## src/rtl/fp_mult_param.sv

```systemverilog
// fp_mult_param: multi-cycle IEEE-754-style floating-point multiplier.
// The exponent and fraction widths are parameters. It supports four
// rounding modes and reports per-result exception flags
// {invalid, overflow, underflow, inexact}.
// Subnormal operands are flushed to zero on input, and results that
// underflow are flushed to zero on output.
//
// Handshake: start is sampled only in IDLE or DONE. When accepted, a, b and
// rnd_mode are captured on that edge. busy is high while an operation is in
// flight. done is a one-cycle pulse, and p/flags are valid in that cycle and
// held until the next done. A start seen while busy is dropped.
//
// FSM state is held in the enum register state_q (UNPACK, MULT, NORM and
// ROUND are the busy states) so that checkers can bind to it directly.
module fp_mult_param #(
   parameter int EXP_W = 8,
   parameter int MAN_W = 23
) (
   input  logic                   clk,
   input  logic                   rst_n,
   input  logic                   start,
   input  logic [EXP_W+MAN_W:0]   a,
   input  logic [EXP_W+MAN_W:0]   b,
   input  logic [1:0]             rnd_mode,
   output logic                   busy,
   output logic                   done,
   output logic [EXP_W+MAN_W:0]   p,
   output logic [3:0]             flags
);

   localparam int W  = 1 + EXP_W + MAN_W;   // packed operand width
   localparam int SW = MAN_W + 1;           // significand width incl. hidden bit
   localparam int PW = 2 * MAN_W + 2;       // full product width
   localparam int XW = EXP_W + 2;           // working exponent width (signed)
   localparam int CW = $clog2(MAN_W + 1);   // multiply step counter width

   localparam logic [XW-1:0] BIAS     = XW'((1 << (EXP_W - 1)) - 1);
   localparam logic [XW-1:0] EXP_ONES = XW'((1 << EXP_W) - 1);
   localparam logic [XW-1:0] EXP_ONE  = XW'(1);
   localparam logic [CW-1:0] CNT_INIT = CW'(MAN_W);
   localparam logic [W-1:0]  QNAN     = {1'b0, {EXP_W{1'b1}}, 1'b1, {(MAN_W-1){1'b0}}};

   typedef enum logic [2:0] {
      S_IDLE   = 3'd0,
      S_UNPACK = 3'd1,
      S_MULT   = 3'd2,
      S_NORM   = 3'd3,
      S_ROUND  = 3'd4,
      S_DONE   = 3'd5
   } state_t;

   state_t          state_q, state_d;
   logic [W-1:0]    a_q, a_d;
   logic [W-1:0]    b_q, b_d;
   logic [1:0]      rnd_q, rnd_d;
   logic            sign_q, sign_d;
   logic [XW-1:0]   exp_q, exp_d;
   logic            spec_q, spec_d;
   logic [W-1:0]    spec_p_q, spec_p_d;
   logic [3:0]      spec_flags_q, spec_flags_d;
   logic [PW-1:0]   mcand_q, mcand_d;
   logic [SW-1:0]   mplier_q, mplier_d;
   logic [PW-1:0]   acc_q, acc_d;
   logic [CW-1:0]   cnt_q, cnt_d;
   logic [MAN_W-1:0] man_q, man_d;
   logic            g_q, g_d;
   logic            r_q, r_d;
   logic            s_q, s_d;
   logic [W-1:0]    p_q, p_d;
   logic [3:0]      flags_q, flags_d;
   logic            done_q, done_d;
   logic            busy_q, busy_d;

   // Operand field decode (used in UNPACK)
   logic [EXP_W-1:0] ea, eb;
   logic [MAN_W-1:0] fa, fb;
   logic             sgn;
   logic             zero_a, zero_b, inf_a, inf_b, nan_a, nan_b;

   assign ea     = a_q[W-2:MAN_W];
   assign eb     = b_q[W-2:MAN_W];
   assign fa     = a_q[MAN_W-1:0];
   assign fb     = b_q[MAN_W-1:0];
   assign sgn    = a_q[W-1] ^ b_q[W-1];
   // A zero exponent covers both true zero and subnormals (flushed to zero).
   assign zero_a = (ea == '0);
   assign zero_b = (eb == '0);
   assign inf_a  = (ea == '1) && (fa == '0);
   assign inf_b  = (eb == '1) && (fb == '0);
   assign nan_a  = (ea == '1) && (fa != '0);
   assign nan_b  = (eb == '1) && (fb != '0);

   // Normalisation selection: product MSB set means the value is in [2,4)
   logic norm_hi;
   assign norm_hi = acc_q[PW-1];

   // Rounding datapath signals
   logic             grs;
   logic             inc;
   logic [MAN_W+1:0] mant_r;
   logic [XW-1:0]    exp_r;
   logic [MAN_W-1:0] frac_r;
   logic [W-1:0]     inf_res;
   logic [W-1:0]     max_res;
   logic [W-1:0]     rnd_p;
   logic [3:0]       rnd_flags;

   // Rounding datapath: increment decision, carry renormalisation, range checks
   always_comb begin
      grs = g_q | r_q | s_q;
      case (rnd_q)
         2'b00:   inc = g_q & (r_q | s_q | man_q[0]);   // nearest, ties to even
         2'b01:   inc = 1'b0;                           // toward zero
         2'b10:   inc = ~sign_q & grs;                  // toward +inf
         default: inc = sign_q & grs;                   // toward -inf
      endcase
      mant_r  = {1'b0, 1'b1, man_q} + {{(MAN_W+1){1'b0}}, inc};
      // A carry out of the significand means it became 10.000..0
      exp_r   = exp_q + {{(XW-1){1'b0}}, mant_r[MAN_W+1]};
      frac_r  = mant_r[MAN_W+1] ? mant_r[MAN_W:1] : mant_r[MAN_W-1:0];
      inf_res = {sign_q, {EXP_W{1'b1}}, {MAN_W{1'b0}}};
      max_res = {sign_q, {(EXP_W-1){1'b1}}, 1'b0, {MAN_W{1'b1}}};
      rnd_p     = {sign_q, exp_r[EXP_W-1:0], frac_r};
      rnd_flags = {3'b000, grs};
      if ($signed(exp_r) >= $signed(EXP_ONES)) begin
         rnd_flags = 4'b0101;
         case (rnd_q)
            2'b00:   rnd_p = inf_res;
            2'b01:   rnd_p = max_res;
            2'b10:   rnd_p = sign_q ? max_res : inf_res;
            default: rnd_p = sign_q ? inf_res : max_res;
         endcase
      end else if ($signed(exp_r) < $signed(EXP_ONE)) begin
         rnd_flags = 4'b0011;
         rnd_p     = {sign_q, {(W-1){1'b0}}};
      end
   end

   // Next-state and datapath update for every phase of the operation
   always_comb begin
      state_d      = state_q;
      a_d          = a_q;
      b_d          = b_q;
      rnd_d        = rnd_q;
      sign_d       = sign_q;
      exp_d        = exp_q;
      spec_d       = spec_q;
      spec_p_d     = spec_p_q;
      spec_flags_d = spec_flags_q;
      mcand_d      = mcand_q;
      mplier_d     = mplier_q;
      acc_d        = acc_q;
      cnt_d        = cnt_q;
      man_d        = man_q;
      g_d          = g_q;
      r_d          = r_q;
      s_d          = s_q;
      p_d          = p_q;
      flags_d      = flags_q;

      case (state_q)
         S_IDLE, S_DONE: begin
            state_d = S_IDLE;
            if (start) begin
               a_d     = a;
               b_d     = b;
               rnd_d   = rnd_mode;
               state_d = S_UNPACK;
            end
         end

         S_UNPACK: begin
            sign_d   = sgn;
            mcand_d  = {{(PW-SW){1'b0}}, 1'b1, fa};
            mplier_d = {1'b1, fb};
            acc_d    = '0;
            cnt_d    = CNT_INIT;
            exp_d    = {2'b00, ea} + {2'b00, eb} - BIAS;
            // Specials skip MULT and NORM; ROUND forwards the prepared result.
            spec_d       = 1'b1;
            spec_flags_d = 4'b0000;
            state_d      = S_ROUND;
            if (nan_a || nan_b || (inf_a && zero_b) || (zero_a && inf_b)) begin
               spec_p_d     = QNAN;
               spec_flags_d = 4'b1000;
            end else if (inf_a || inf_b) begin
               spec_p_d = {sgn, {EXP_W{1'b1}}, {MAN_W{1'b0}}};
            end else if (zero_a || zero_b) begin
               spec_p_d = {sgn, {(W-1){1'b0}}};
            end else begin
               spec_d  = 1'b0;
               state_d = S_MULT;
            end
         end

         S_MULT: begin
            // One multiplier bit per cycle, LSB first
            if (mplier_q[0]) begin
               acc_d = acc_q + mcand_q;
            end
            mcand_d  = mcand_q << 1;
            mplier_d = mplier_q >> 1;
            cnt_d    = cnt_q - CW'(1);
            if (cnt_q == '0) begin
               state_d = S_NORM;
            end
         end

         S_NORM: begin
            if (norm_hi) begin
               exp_d = exp_q + EXP_ONE;
               man_d = acc_q[PW-2 -: MAN_W];
               g_d   = acc_q[MAN_W];
               r_d   = acc_q[MAN_W-1];
               s_d   = |acc_q[MAN_W-2:0];
            end else begin
               man_d = acc_q[PW-3 -: MAN_W];
               g_d   = acc_q[MAN_W-1];
               r_d   = acc_q[MAN_W-2];
               s_d   = |acc_q[MAN_W-3:0];
            end
            state_d = S_ROUND;
         end

         S_ROUND: begin
            if (spec_q) begin
               p_d     = spec_p_q;
               flags_d = spec_flags_q;
            end else begin
               p_d     = rnd_p;
               flags_d = rnd_flags;
            end
            state_d = S_DONE;
         end

         default: state_d = S_IDLE;
      endcase

      done_d = (state_d == S_DONE);
      busy_d = (state_d inside {S_UNPACK, S_MULT, S_NORM, S_ROUND});
   end

   // State and output registers; reset abandons any in-flight operation
   always_ff @(posedge clk or negedge rst_n) begin
      if (!rst_n) begin
         state_q      <= S_IDLE;
         a_q          <= '0;
         b_q          <= '0;
         rnd_q        <= '0;
         sign_q       <= 1'b0;
         exp_q        <= '0;
         spec_q       <= 1'b0;
         spec_p_q     <= '0;
         spec_flags_q <= '0;
         mcand_q      <= '0;
         mplier_q     <= '0;
         acc_q        <= '0;
         cnt_q        <= '0;
         man_q        <= '0;
         g_q          <= 1'b0;
         r_q          <= 1'b0;
         s_q          <= 1'b0;
         p_q          <= '0;
         flags_q      <= '0;
         done_q       <= 1'b0;
         busy_q       <= 1'b0;
      end else begin
         state_q      <= state_d;
         a_q          <= a_d;
         b_q          <= b_d;
         rnd_q        <= rnd_d;
         sign_q       <= sign_d;
         exp_q        <= exp_d;
         spec_q       <= spec_d;
         spec_p_q     <= spec_p_d;
         spec_flags_q <= spec_flags_d;
         mcand_q      <= mcand_d;
         mplier_q     <= mplier_d;
         acc_q        <= acc_d;
         cnt_q        <= cnt_d;
         man_q        <= man_d;
         g_q          <= g_d;
         r_q          <= r_d;
         s_q          <= s_d;
         p_q          <= p_d;
         flags_q      <= flags_d;
         done_q       <= done_d;
         busy_q       <= busy_d;
      end
   end

   assign busy  = busy_q;
   assign done  = done_q;
   assign p     = p_q;
   assign flags = flags_q;

endmodule
```

## config.mk

```make
export PLATFORM = asap7
export DESIGN_NAME = fp_mult_param
export DESIGN_NICKNAME = d
export VERILOG_FILES = /design/src/rtl/fp_mult_param.sv
export SDC_FILE = /design/constraint.sdc
export NUM_CORES = 1
export LEC_CHECK = 0
export BUFFER_PORTS_ARGS = -buffer_cell BUFx2_ASAP7_75t_R
export CAP_MARGIN = 10
export CORE_AREA = 2 2 21.3 23.4
export CORNER = BC
export DETAILED_ROUTE_END_ITERATION = 16
export DIE_AREA = 0 0 23.3 25.4
export GPL_ROUTABILITY_DRIVEN = 0
export GPL_TIMING_DRIVEN = 0
export PLACE_DENSITY = 0.87
export SLEW_MARGIN = 20
export SYNTH_ARGS = -nofsm -noshare
export SYNTH_HDL_FRONTEND = slang
export SYNTH_SLANG_ARGS = --single-unit
```

## constraint.sdc

```tcl
# times in ps, capacitances in fF
create_clock -name clk -period 520 [get_ports clk]
set_input_delay 26 -clock clk [delete_from_list [all_inputs] [get_ports clk]]
set_output_delay 26 -clock clk [all_outputs]
set_load 5 [all_outputs]
```

==> impl_metrics.tcl, run 1 <==
set metrics [dict create \
    maxSlewViolCount 72 \
    maxCapViolCount 0 \
    rows 78 \
    async_flop_share_pct 100 \
    dieHeight_um 25.4 \
    tns_ps 0 \
    setup_violations 0 \
    max_stage_delay_ps 52 \
    worstSetupPathDepth 12 \
    dr_wl_m4_um 931 \
    grt_pass1_vias 19100 \
    arrival_ps 454 \
    fin_ws_ps 133 \
    crit_top_cell "OR4x1" \
    drt_iter0_drc 582 \
    grt-ovfl-total 0 \
    rsz0062_at_grt "false" \
    synthesis.area_per_instance_sq_um 0.143 \
    die-area_sq_um 592 \
    areaGrowthSynthToFinish_pct 20.8 \
    wl_m2_mm 1.94 \
    wl_m3_mm 3.59 \
    yosysUniqueCellTypes 50 \
    syn_area_sq_um 261 \
    final_util_pct 77.8 \
    diodes 0 \
    nFillCells 1691 \
    path_cells "OR4x1 -> OR5x1 -> OR4x1 -> OR3x2 -> BUFx6f -> OA21x2 -> AO221x1 -> OA31x2 -> NOR2x2 -> AND3x4 -> BUFx4f -> AO221x2" \
    ys_ff_latch 274 \
    dp_hpwl_mm 4.40 \
    status "complete, but fails checks" \
    num_vias 21200 \
    clkLatencyLatePin_ps 82 \
    grt_start_max_net_pins 104 \
    drive_gt1_share_pct 41.5 \
    ys.flop_type "DFFASRHQNx1" \
    clock-sinks 274 \
    clockBufferDepth 3 \
    cts_setup_buffers 0 \
    drcViolationCount 0 \
    cts_made_buffers 31 \
    final_cell_mix "BUFx2, DFFASRHQNx1, TIEHIx1" \
    path_clk_slew_ps 14 \
    ioPinCount 107 \
    whs_path_depth 6 \
    cts.repair.resized 0 \
    crit_fanout 10 \
    violations "max-slew violations" \
    htree_num_levels 1 \
    cp_top_family "simple AND/OR/NAND/NOR gates" \
    synthCells 1830 \
    grt_pass1_wl_mm 10.2 \
    slew_headroom_pct -22.8 \
    hold_buffers 269 \
    worstMarginPinSlew_ps 393 \
    p_leak_nw 172 \
    core_sq_um 405 \
    hold_path.class "input port to register" \
    initial_core_util_pct 64.4 \
    rr_worst_depth 12 \
    fin_hold_ws_ps 4.79 \
    root_buffer "BUFx4" \
    power.density_nw_per_um2 16200 \
    final_common_cell "BUFx2" \
    fmax_mhz 2590 \
    wl_per_cell_um 2.48 \
    worst_path_max_delay_cell "DFFASRHQNx1" \
    r2r_slack_ps 133 \
    pre_cts_slack_ps 142 \
    path_buf_inv 2 \
    nNetsFinal 2592 \
    vdd_ir_drop_max_uv 4840 \
    chipWidth_um 23.3 \
    routed_wl_mm 6.67 \
    cp-start-kind "register" \
    grt_usage_pct 13.3 \
    finClkSkew_ps 8.14 \
    portBuffers 106 \
    cts_tree "done" \
    ant_nets 0 \
    ys_seq_area_share_pct 39.8 \
    period_minus_slack_ps 387 \
    crit_type "register to register" \
    yosys_warnings 1 \
    crit_path_end_kind "register" \
    hold_viol 0 \
    cp.required_ps 588 \
    vias_per_cell 7.86 \
    drtPass1Iterations 4 \
    finalCritPeriodShare_pct 74.3 \
]
==> kinds of logic (layout without fill, tap and decap cells) <==
kind of cell	count (synthesis)	count (layout)	synth area share, %
AO/OA/AOI/OAI	573	573	25.1
XOR/XNOR	125	125	7.69
adder cells (fa/ha/maj)	52	52	2.81
buffers and inverters	304	738	6.85
flip-flops	274	274	39.8
other	1	274	0.0168
AND/OR/NAND/NOR	501	501	17.7
==> cell usage after synthesis (all sizes together) (8+ instances only) <==
library cell / count / area share (%)
OR5: 8 / 0.36
MAJ: 45 / 2.3
AO221: 25 / 1.4
OAI22: 28 / 1.6
NAND3: 9 / 0.55
OR4: 21 / 0.82
OA211: 53 / 2.4
AO21: 196 / 6.6
DFFASRHQN: 274 / 40
BUF: 146 / 4.2
OR2: 56 / 1.9
AND2: 65 / 2.2
NAND2: 100 / 3.4
AND3: 57 / 2.0
AOI22: 8 / 0.45
AOI21: 17 / 0.76
OR3: 45 / 1.5
INV: 158 / 2.6
OAI21: 105 / 4.7
XOR2: 60 / 3.7
AND5: 9 / 0.40
OA22: 39 / 2.2
OA21: 65 / 2.5
AND4: 28 / 1.1
XNOR2: 65 / 4.0
NOR2: 98 / 3.3
==> layout make-up <==
class,count,area [sq um],area share (%)
plain buffers,146,11.0,3.48
clock buffers,51,8.60,2.73
clock inverters,3,0.262,0.0833
inverters,158,6.91,2.19
multi-input cells,1251,139,44.2
flip-flops and latches,274,104,33.0
well taps,156,4.55,1.44
tie cells,274,12.0,3.80
repair buffers,380,28.8,9.14
==> path summary, 6_finish.rpt <==
path	startpoint	end
worst max-delay path	man_q[18]	p[17]
worst min-delay path	a[7]	a_q[7]
worst max register to register	man_q[18]	p[17]
worst min register to register	mplier_q[16]	mplier_q[16]
max in group asynchronous	rst_n	mcand_q[17]
min in group asynchronous	rst_n	done
==> worst min-delay path, delay by kind of cell <==
kind / cells / cell delay (ps)
AOI/OAI and AO/OA: 1 / 14
buffers and inverters: 5 / 59
==> routing by layer <==
metal / up-vias / track usage, % / share of wire, %
M1: 7400 / - / -
M2: 11500 / 28.5 / 29
M3: 2049 / 30.0 / 54
M4: 199 / 2.60 / 14
M5: 0 / 3.03 / 3.2
M6: 0 / 0 / 0
M7: - / 0 / 0
==> report_power, final <==
part	internal [mW]	switching, mW
Sequential	1.13	0.295
Combinational	1.39	1.55
Clock	0.433	0.298
==> state kept, by name, indices dropped and copies added, names as in the netlist <==
name	flops
a_q	32
acc_q	48
b_q	32
busy	1
cnt_q	5
done	1
exp_q	10
flags	4
g_q	1
man_q	23
mcand_q	48
mplier_q	24
p	32
r_q	1
rnd_q	2
s_q	1
sign_q	1
spec_flags_q	1
spec_p_q	3
spec_q	1
state_q	3
==> stage by stage <==
stage                     instance area, sq um  power [mW]  cells
final                                      315        5.10   2693
after floorplan                            273        3.72   2103
after global routing                       315        5.21   2693
after CTS                                  314        4.98   2690
after global placement                     285        4.06   2365
after detailed placement                   286        4.10   2367
No activity file was read; power rests on OpenSTA's default activity.
==> run 2: changes to the inputs <==
--- a/config.mk
+++ b/config.mk
@@ -5,15 +5,16 @@
 export SDC_FILE = /design/constraint.sdc
 export NUM_CORES = 1
 export LEC_CHECK = 0
+export ABC_AREA = 1
 export BUFFER_PORTS_ARGS = -buffer_cell BUFx2_ASAP7_75t_R
 export CAP_MARGIN = 10
-export CORE_AREA = 2 2 21.3 23.4
+export CORE_AREA = 2 2 22.4 24.6
 export CORNER = BC
 export DETAILED_ROUTE_END_ITERATION = 16
-export DIE_AREA = 0 0 23.3 25.4
+export DIE_AREA = 0 0 24.4 26.6
 export GPL_ROUTABILITY_DRIVEN = 0
 export GPL_TIMING_DRIVEN = 0
-export PLACE_DENSITY = 0.87
+export PLACE_DENSITY = 0.8
 export SLEW_MARGIN = 20
 export SYNTH_ARGS = -nofsm -noshare
 export SYNTH_HDL_FRONTEND = slang
==> constraint.sdc (replaced) <==
# times in ps, capacitances in fF
create_clock -name clk -period 335 [get_ports clk]
set_input_delay 16.75 -clock clk [delete_from_list [all_inputs] [get_ports clk]]
set_output_delay 16.75 -clock clk [all_outputs]
set_load 5 [all_outputs]
==> impl_metrics.tcl, run 2 <==
set metrics [dict create \
    status "complete, but fails checks" \
    violations "negative setup slack" \
    drcViolationCount 0 \
    clkLatencyLatePin_ps 67 \
    multi_input_area_sq_um 130 \
    cts_made_buffers 16 \
    period_minus_slack_ps 336 \
    syn_area_sq_um 252 \
    grt_start_max_net_pins 106 \
    cp.required_ps 385 \
    num_vias 19600 \
    power.internal_mw 4.43 \
    synth-compound-area-share_pct 23.9 \
    hold_viol 0 \
    cp-start-kind "register" \
    htree_num_levels 1 \
    pre_cts_slack_ps -19.4 \
    core_sq_um 455 \
    async_flop_share_pct 100 \
    maxCapViolCount 0 \
    grt-ovfl-total 0 \
    rsz0062_at_grt "true" \
    ys_ff_latch 274 \
    ioPinCount 107 \
    wl_m3_mm 3.30 \
    root_buffer "BUFx8" \
    clockBufferDepth 3 \
    nFillCells 2006 \
    chipWidth_um 24.4 \
    whs_path_depth 5 \
    routed_wl_mm 6.08 \
    wl_per_cell_um 2.24 \
    critPathLaunch "rnd_q[0]" \
    synthSimpleGateAreaFrac_pct 18.8 \
    dieHeight_um 26.6 \
    synthCells 1823 \
    netlist.area_leader.share_pct 41.2 \
    postPlaceCellArea_sq_um 277 \
    switching_share_pct 43.1 \
    setup_violations 5 \
    slew_headroom_pct 21.2 \
    dr_wl_m4_um 713 \
    p_clk_share_pct 12.7 \
    final_area_sq_um 309 \
    seq_area_sq_um 104 \
    maxSlewViolCount 0 \
    fin_ws_ps -1.46 \
    initial_core_util_pct 55.4 \
    cts_tree "done" \
    grt_pass1_wl_mm 9.40 \
    p_leak_nw 161 \
    crit_path_end_kind "register" \
    yosysUniqueCellTypes 42 \
    drive_gt1_share_pct 32.5 \
    hold_path.class "input port to register" \
    wl_m2_mm 1.91 \
    r2r_slack_ps -1 \
    synth_commonest_cells "DFFASRHQNx1, INVx1, AO21x1" \
    worstMarginPinSlew_ps 252 \
    final_cell_mix "BUFx2, DFFASRHQNx1, TIEHIx1" \
    clock-sinks 274 \
    final_util_pct 67.9 \
    highest_layer "M5" \
    ys_seq_area_share_pct 41.2 \
    yosys.area_share.adder_pct 1.04 \
    ant_nets 0 \
    die-area_sq_um 649 \
    areaGrowthSynthToFinish_pct 22.7 \
    rr_worst_depth 19 \
    ys.flop_type "DFFASRHQNx1" \
    combPwrFrac_pct 57.7 \
    synthesis.area_per_instance_sq_um 0.138 \
    finClkSkew_ps 6.90 \
    ys_top_cells_by_area "DFFASRHQNx1, AO21x1, NOR2x1, XOR2x2, INVx1" \
    drt_iter0_drc 466 \
    final_common_cell "BUFx2" \
    vias_per_cell 7.20 \
    fmax_mhz 2970 \
    r2r_start "rnd_q[0]" \
    r2r-end "p[19]" \
    nNetsFinal 2616 \
    grt_usage_pct 11.0 \
    vdd_ir_drop_max_uv 14200 \
    fin_hold_ws_ps 4.24 \
    crit_type "register to register" \
    rows 83 \
    drtPass1Iterations 4 \
    dp_hpwl_mm 4.20 \
    seqPwrFrac_pct 29.6 \
    path_clk_slew_ps 14 \
    diodes 0 \
    p_switching_mw 3.35 \
    grt_pass1_vias 18100 \
    yosysMostFrequentCell "DFFASRHQNx1" \
    portBuffers 106 \
    cp-endpoint "p[19]" \
    synth_comb_area_leader "compound AO/OA/AOI/OAI gates" \
    arrival_ps 386 \
    power.density_nw_per_um2 25200 \
    synth_top_cell_by_area "DFFASRHQNx1" \
    reg.largest.list "acc_q (48), mcand_q (48)" \
    synth-xor-area-share_pct 7.83 \
    crit_fanout 6 \
    yosys_warnings 1 \
    finalCritPeriodShare_pct 100 \
]
## run 2: logic make-up after synthesis
logic type | Yosys count
xor+xnor | 123
other cells | 1
simple gates | 511
buf+inv | 348
compound gates | 550
fa+ha+maj | 16
flops | 274
## run 2: metal layers
layer / vias up / track usage [%]
M1: 7161 / -
M2: 10800 / 24.0
M3: 1474 / 24.8
M4: 151 / 2.16
M5: 0 / 1.95
M6: 0 / 0
M7: - / 0
## run 2: worst min path at each step
| stage | to | startpoint | slack (ps) |
|---|---|---|---|
| 2_1_floorplan | a_q[0] | rst_n | -0.2 |
| 3_3_place_gp | b_q[14] | b[14] | 31 |
| 3_5_place_dp | p[19] | rst_n | 29 |
| 4_1_cts | rnd_q[1] | rnd_mode[1] | 0.2 |
| 5_1_grt | rnd_q[1] | rnd_mode[1] | 2 |
| 6_report | rnd_q[1] | rnd_mode[1] | 4 |
## run 2: through the flow
stage / total power [mW] / setup TNS, ps / cells
detailed placement: 6.29 / -362 / 2370
finish: 7.78 / -4.06 / 2715
floorplan: 5.71 / 0 / 2096
global placement: 6.24 / -6444 / 2368
global route: 8.00 / -227 / 2715
CTS: 7.57 / -2.72 / 2687
## run 2: worst max-delay path, stage by stage, from the launching register on
cell and delay (ps):
DFFASRHQNx1 54, BUFx3 21, NAND2x1 14, NAND2x1 9
OAI21x1 17, NAND3x2 19, NOR2x2 16, NAND2x2 18
NOR2x2 12, NOR2x2 12, NAND2x1 11, NOR2x1 11
AOI21x1 10, BUFx6f 17, INVx5 7, NOR2x2 14
BUFx6f 17, BUFx12f 13, AOI21x1 9, OAI21x1 10
## run 2: power groups by stage
stage	Clock [mW]	Combinational, mW	Sequential (mW)
2_1_floorplan	0	3.45	2.26
3_3_place_gp	0	3.89	2.34
3_5_place_dp	0	3.95	2.34
4_1_cts	0.981	4.29	2.30
5_1_grt	1.02	4.66	2.33
6_report	0.985	4.49	2.31
## run 2: final cells by class
type | instances | area share (%)
clock buffers | 24 | 2.04
multi-input cells | 1201 | 42.2
tie cells | 274 | 3.88
flip-flops and latches | 274 | 33.6
clock inverters | 3 | 0.241
plain buffers | 79 | 2.06
inverters | 269 | 3.84
well taps | 166 | 1.57
repair buffers | 425 | 10.6
## run 2: timing repair
action	in CTS	in global routing
setup endpoints to repair	26	30
hold buffers	267	0
hold endpoints to repair	147	0
cloned	1	3
pin swaps	7	11
setup buffers	22	25
==> run 3: changes to the inputs <==
--- a/config.mk
+++ b/config.mk
@@ -8,13 +8,14 @@
 export ABC_AREA = 1
 export BUFFER_PORTS_ARGS = -buffer_cell BUFx2_ASAP7_75t_R
 export CAP_MARGIN = 10
-export CORE_AREA = 2 2 22.4 24.6
+export CORE_AREA = 2 2 25.8 28.3
 export CORNER = BC
 export DETAILED_ROUTE_END_ITERATION = 16
-export DIE_AREA = 0 0 24.4 26.6
+export DIE_AREA = 0 0 27.8 30.3
 export GPL_ROUTABILITY_DRIVEN = 0
 export GPL_TIMING_DRIVEN = 0
-export PLACE_DENSITY = 0.8
+export PLACE_DENSITY = 0.63
+export REMOVE_ABC_BUFFERS = 1
 export SLEW_MARGIN = 20
 export SYNTH_ARGS = -nofsm -noshare
 export SYNTH_HDL_FRONTEND = slang
==> impl_metrics.tcl, run 3 (synthesized netlist as in run 2, its figures left out) <==
set metrics [dict create \
    drtPass1Iterations 4 \
    grt_start_max_net_pins 95 \
    seq_area_sq_um 104 \
    routed_wl_mm 5.61 \
    ioPinCount 107 \
    rsz0062_at_grt "true" \
    m4_usage_pct 1.23 \
    dieHeight_um 30.3 \
    crit_type "register to register" \
    final_util_pct 50.2 \
    slew_headroom_pct 8.86 \
    drcViolationCount 0 \
    clockBufferDepth 3 \
    clock-sinks 274 \
    p_leak_nw 163 \
    fmax_mhz 2960 \
    areaGrowthSynthToFinish_pct 22.4 \
    initial_core_util_pct 41.0 \
    wl_m3_mm 2.96 \
    root_buffer "BUFx8" \
    drt_iter0_drc 429 \
    crit_fanout 5 \
    period_minus_slack_ps 338 \
    wl_m2_mm 2.09 \
    hold_viol 0 \
    cp.required_ps 390 \
    crit_path_end_kind "register" \
    grt_pass1_vias 17100 \
    fin_ws_ps -3.04 \
    power.density_nw_per_um2 24900 \
    hold_path.class "input port to register" \
    num_vias 18600 \
    grt_pass1_wl_mm 8.78 \
    rows 96 \
    nNetsFinal 2553 \
    fin_hold_ws_ps 5.40 \
    core_sq_um 614 \
    maxSlewViolCount 0 \
    finClkSkew_ps 8.01 \
    clkLatencyLatePin_ps 69 \
    cts_made_buffers 17 \
    multi_input_area_sq_um 131 \
    violations "negative setup slack" \
    dp_hpwl_mm 3.85 \
    dr_wl_m4_um 456 \
    drive_gt1_share_pct 31.0 \
    arrival_ps 393 \
    nFillCells 3094 \
    setup_violations 2 \
    diodes 0 \
    maxCapViolCount 0 \
    cp-start-kind "register" \
    worstMarginPinSlew_ps 292 \
    grtUsagem3_pct 17.4 \
    grt_use_m2_pct 17.8 \
    cts_tree "done" \
    finalCritPeriodShare_pct 101 \
    reg.largest.list "acc_q (48), mcand_q (48)" \
    busiest_layer "M2" \
    ant_nets 0 \
    status "complete, but fails checks" \
    vdd_ir_drop_max_uv 7930 \
    chipWidth_um 27.8 \
    grt_usage_pct 7.79 \
    htree_num_levels 1 \
    wl_per_cell_um 2.09 \
    die-area_sq_um 842 \
    portBuffers 106 \
    final_cell_mix "BUFx2, DFFASRHQNx1, TIEHIx1" \
    path_clk_slew_ps 18 \
    vias_per_cell 6.92 \
    grt-ovfl-total 0 \
    final_common_cell "BUFx2" \
]
## run 3: timing repair
item / CTS / global route
pin swaps: 7 / 22
setup buffers: 28 / 14
endpoints found under the setup margin: 245 / 78
gates resized for setup: 12 / 16
endpoints found under the hold margin: 247 / 0
hold buffers: 269 / 0
gates cloned: 3 / 5
## run 3: worst max-delay path, stage by stage, from the launching register on
cell and delay [ps]:
DFFASRHQNx1 58, XOR2x2 31, FAx1 17, INVx1 12, FAx1 16, INVx1 12
FAx1 16, INVx1 12, FAx1 17, INVx1 12, FAx1 16, INVx1 14
FAx1 23, AND3x1 24, OA21x2 17, AO21x1 11, AO21x1 13
## run 3: power breakdown
group          internal (mW)  switching [mW]
clock                  0.541           0.461
combinational           2.08            2.29
sequential              1.80           0.515
total                   4.42            3.27
## run 3: layout make-up
type                       count  area share (%)
tap                          192            1.82
timing repair buffer         434            11.8
tie                          274            3.89
clock buffer                  26            2.08
inverter                     269            3.89
clock inverter                 4           0.208
multi-input combinational   1207            42.6
sequential                   274            33.7
## run 3: worst paths after layout
| check | start | to | slack (ps) | cells past startpoint |
|---|---|---|---|---|
| setup / recovery | b_q[25] | exp_q[8] | -3 | 16 |
| hold / removal | a[17] | a_q[17] | 5 | 6 |
| setup reg to reg | b_q[25] | exp_q[8] | -3 | 16 |
| hold reg to reg | cnt_q[2] | cnt_q[2] | 39 | 1 |
| max in group asynchronous | rst_n | mplier_q[6] | 176 | 8 |
| min in group asynchronous | rst_n | mcand_q[42] | 7 | 6 |
## run 3: through the flow
step	setup TNS [ps]	area [sq um]	power, mW	cells	setup WS [ps]
floorplan	-27200	258	5.61	2017	-287
global placement	-69887	271	6.13	2315	-510
detailed placement	-18601	276	6.24	2331	-235
CTS	-6.60	306	7.60	2661	-6.54
global route	-142	308	7.95	2680	-15.6
finish	-3.59	308	7.69	2680	-3.04
## run 3: per-layer routing
layer | vias to the layer above | part of all wire [%]
M3 | 886 | 53
M4 | 93 | 8.1
M6 | 0 | 0
M7 | - | 0
M1 | 7041 | -
M2 | 10500 | 37
M5 | 0 | 1.8
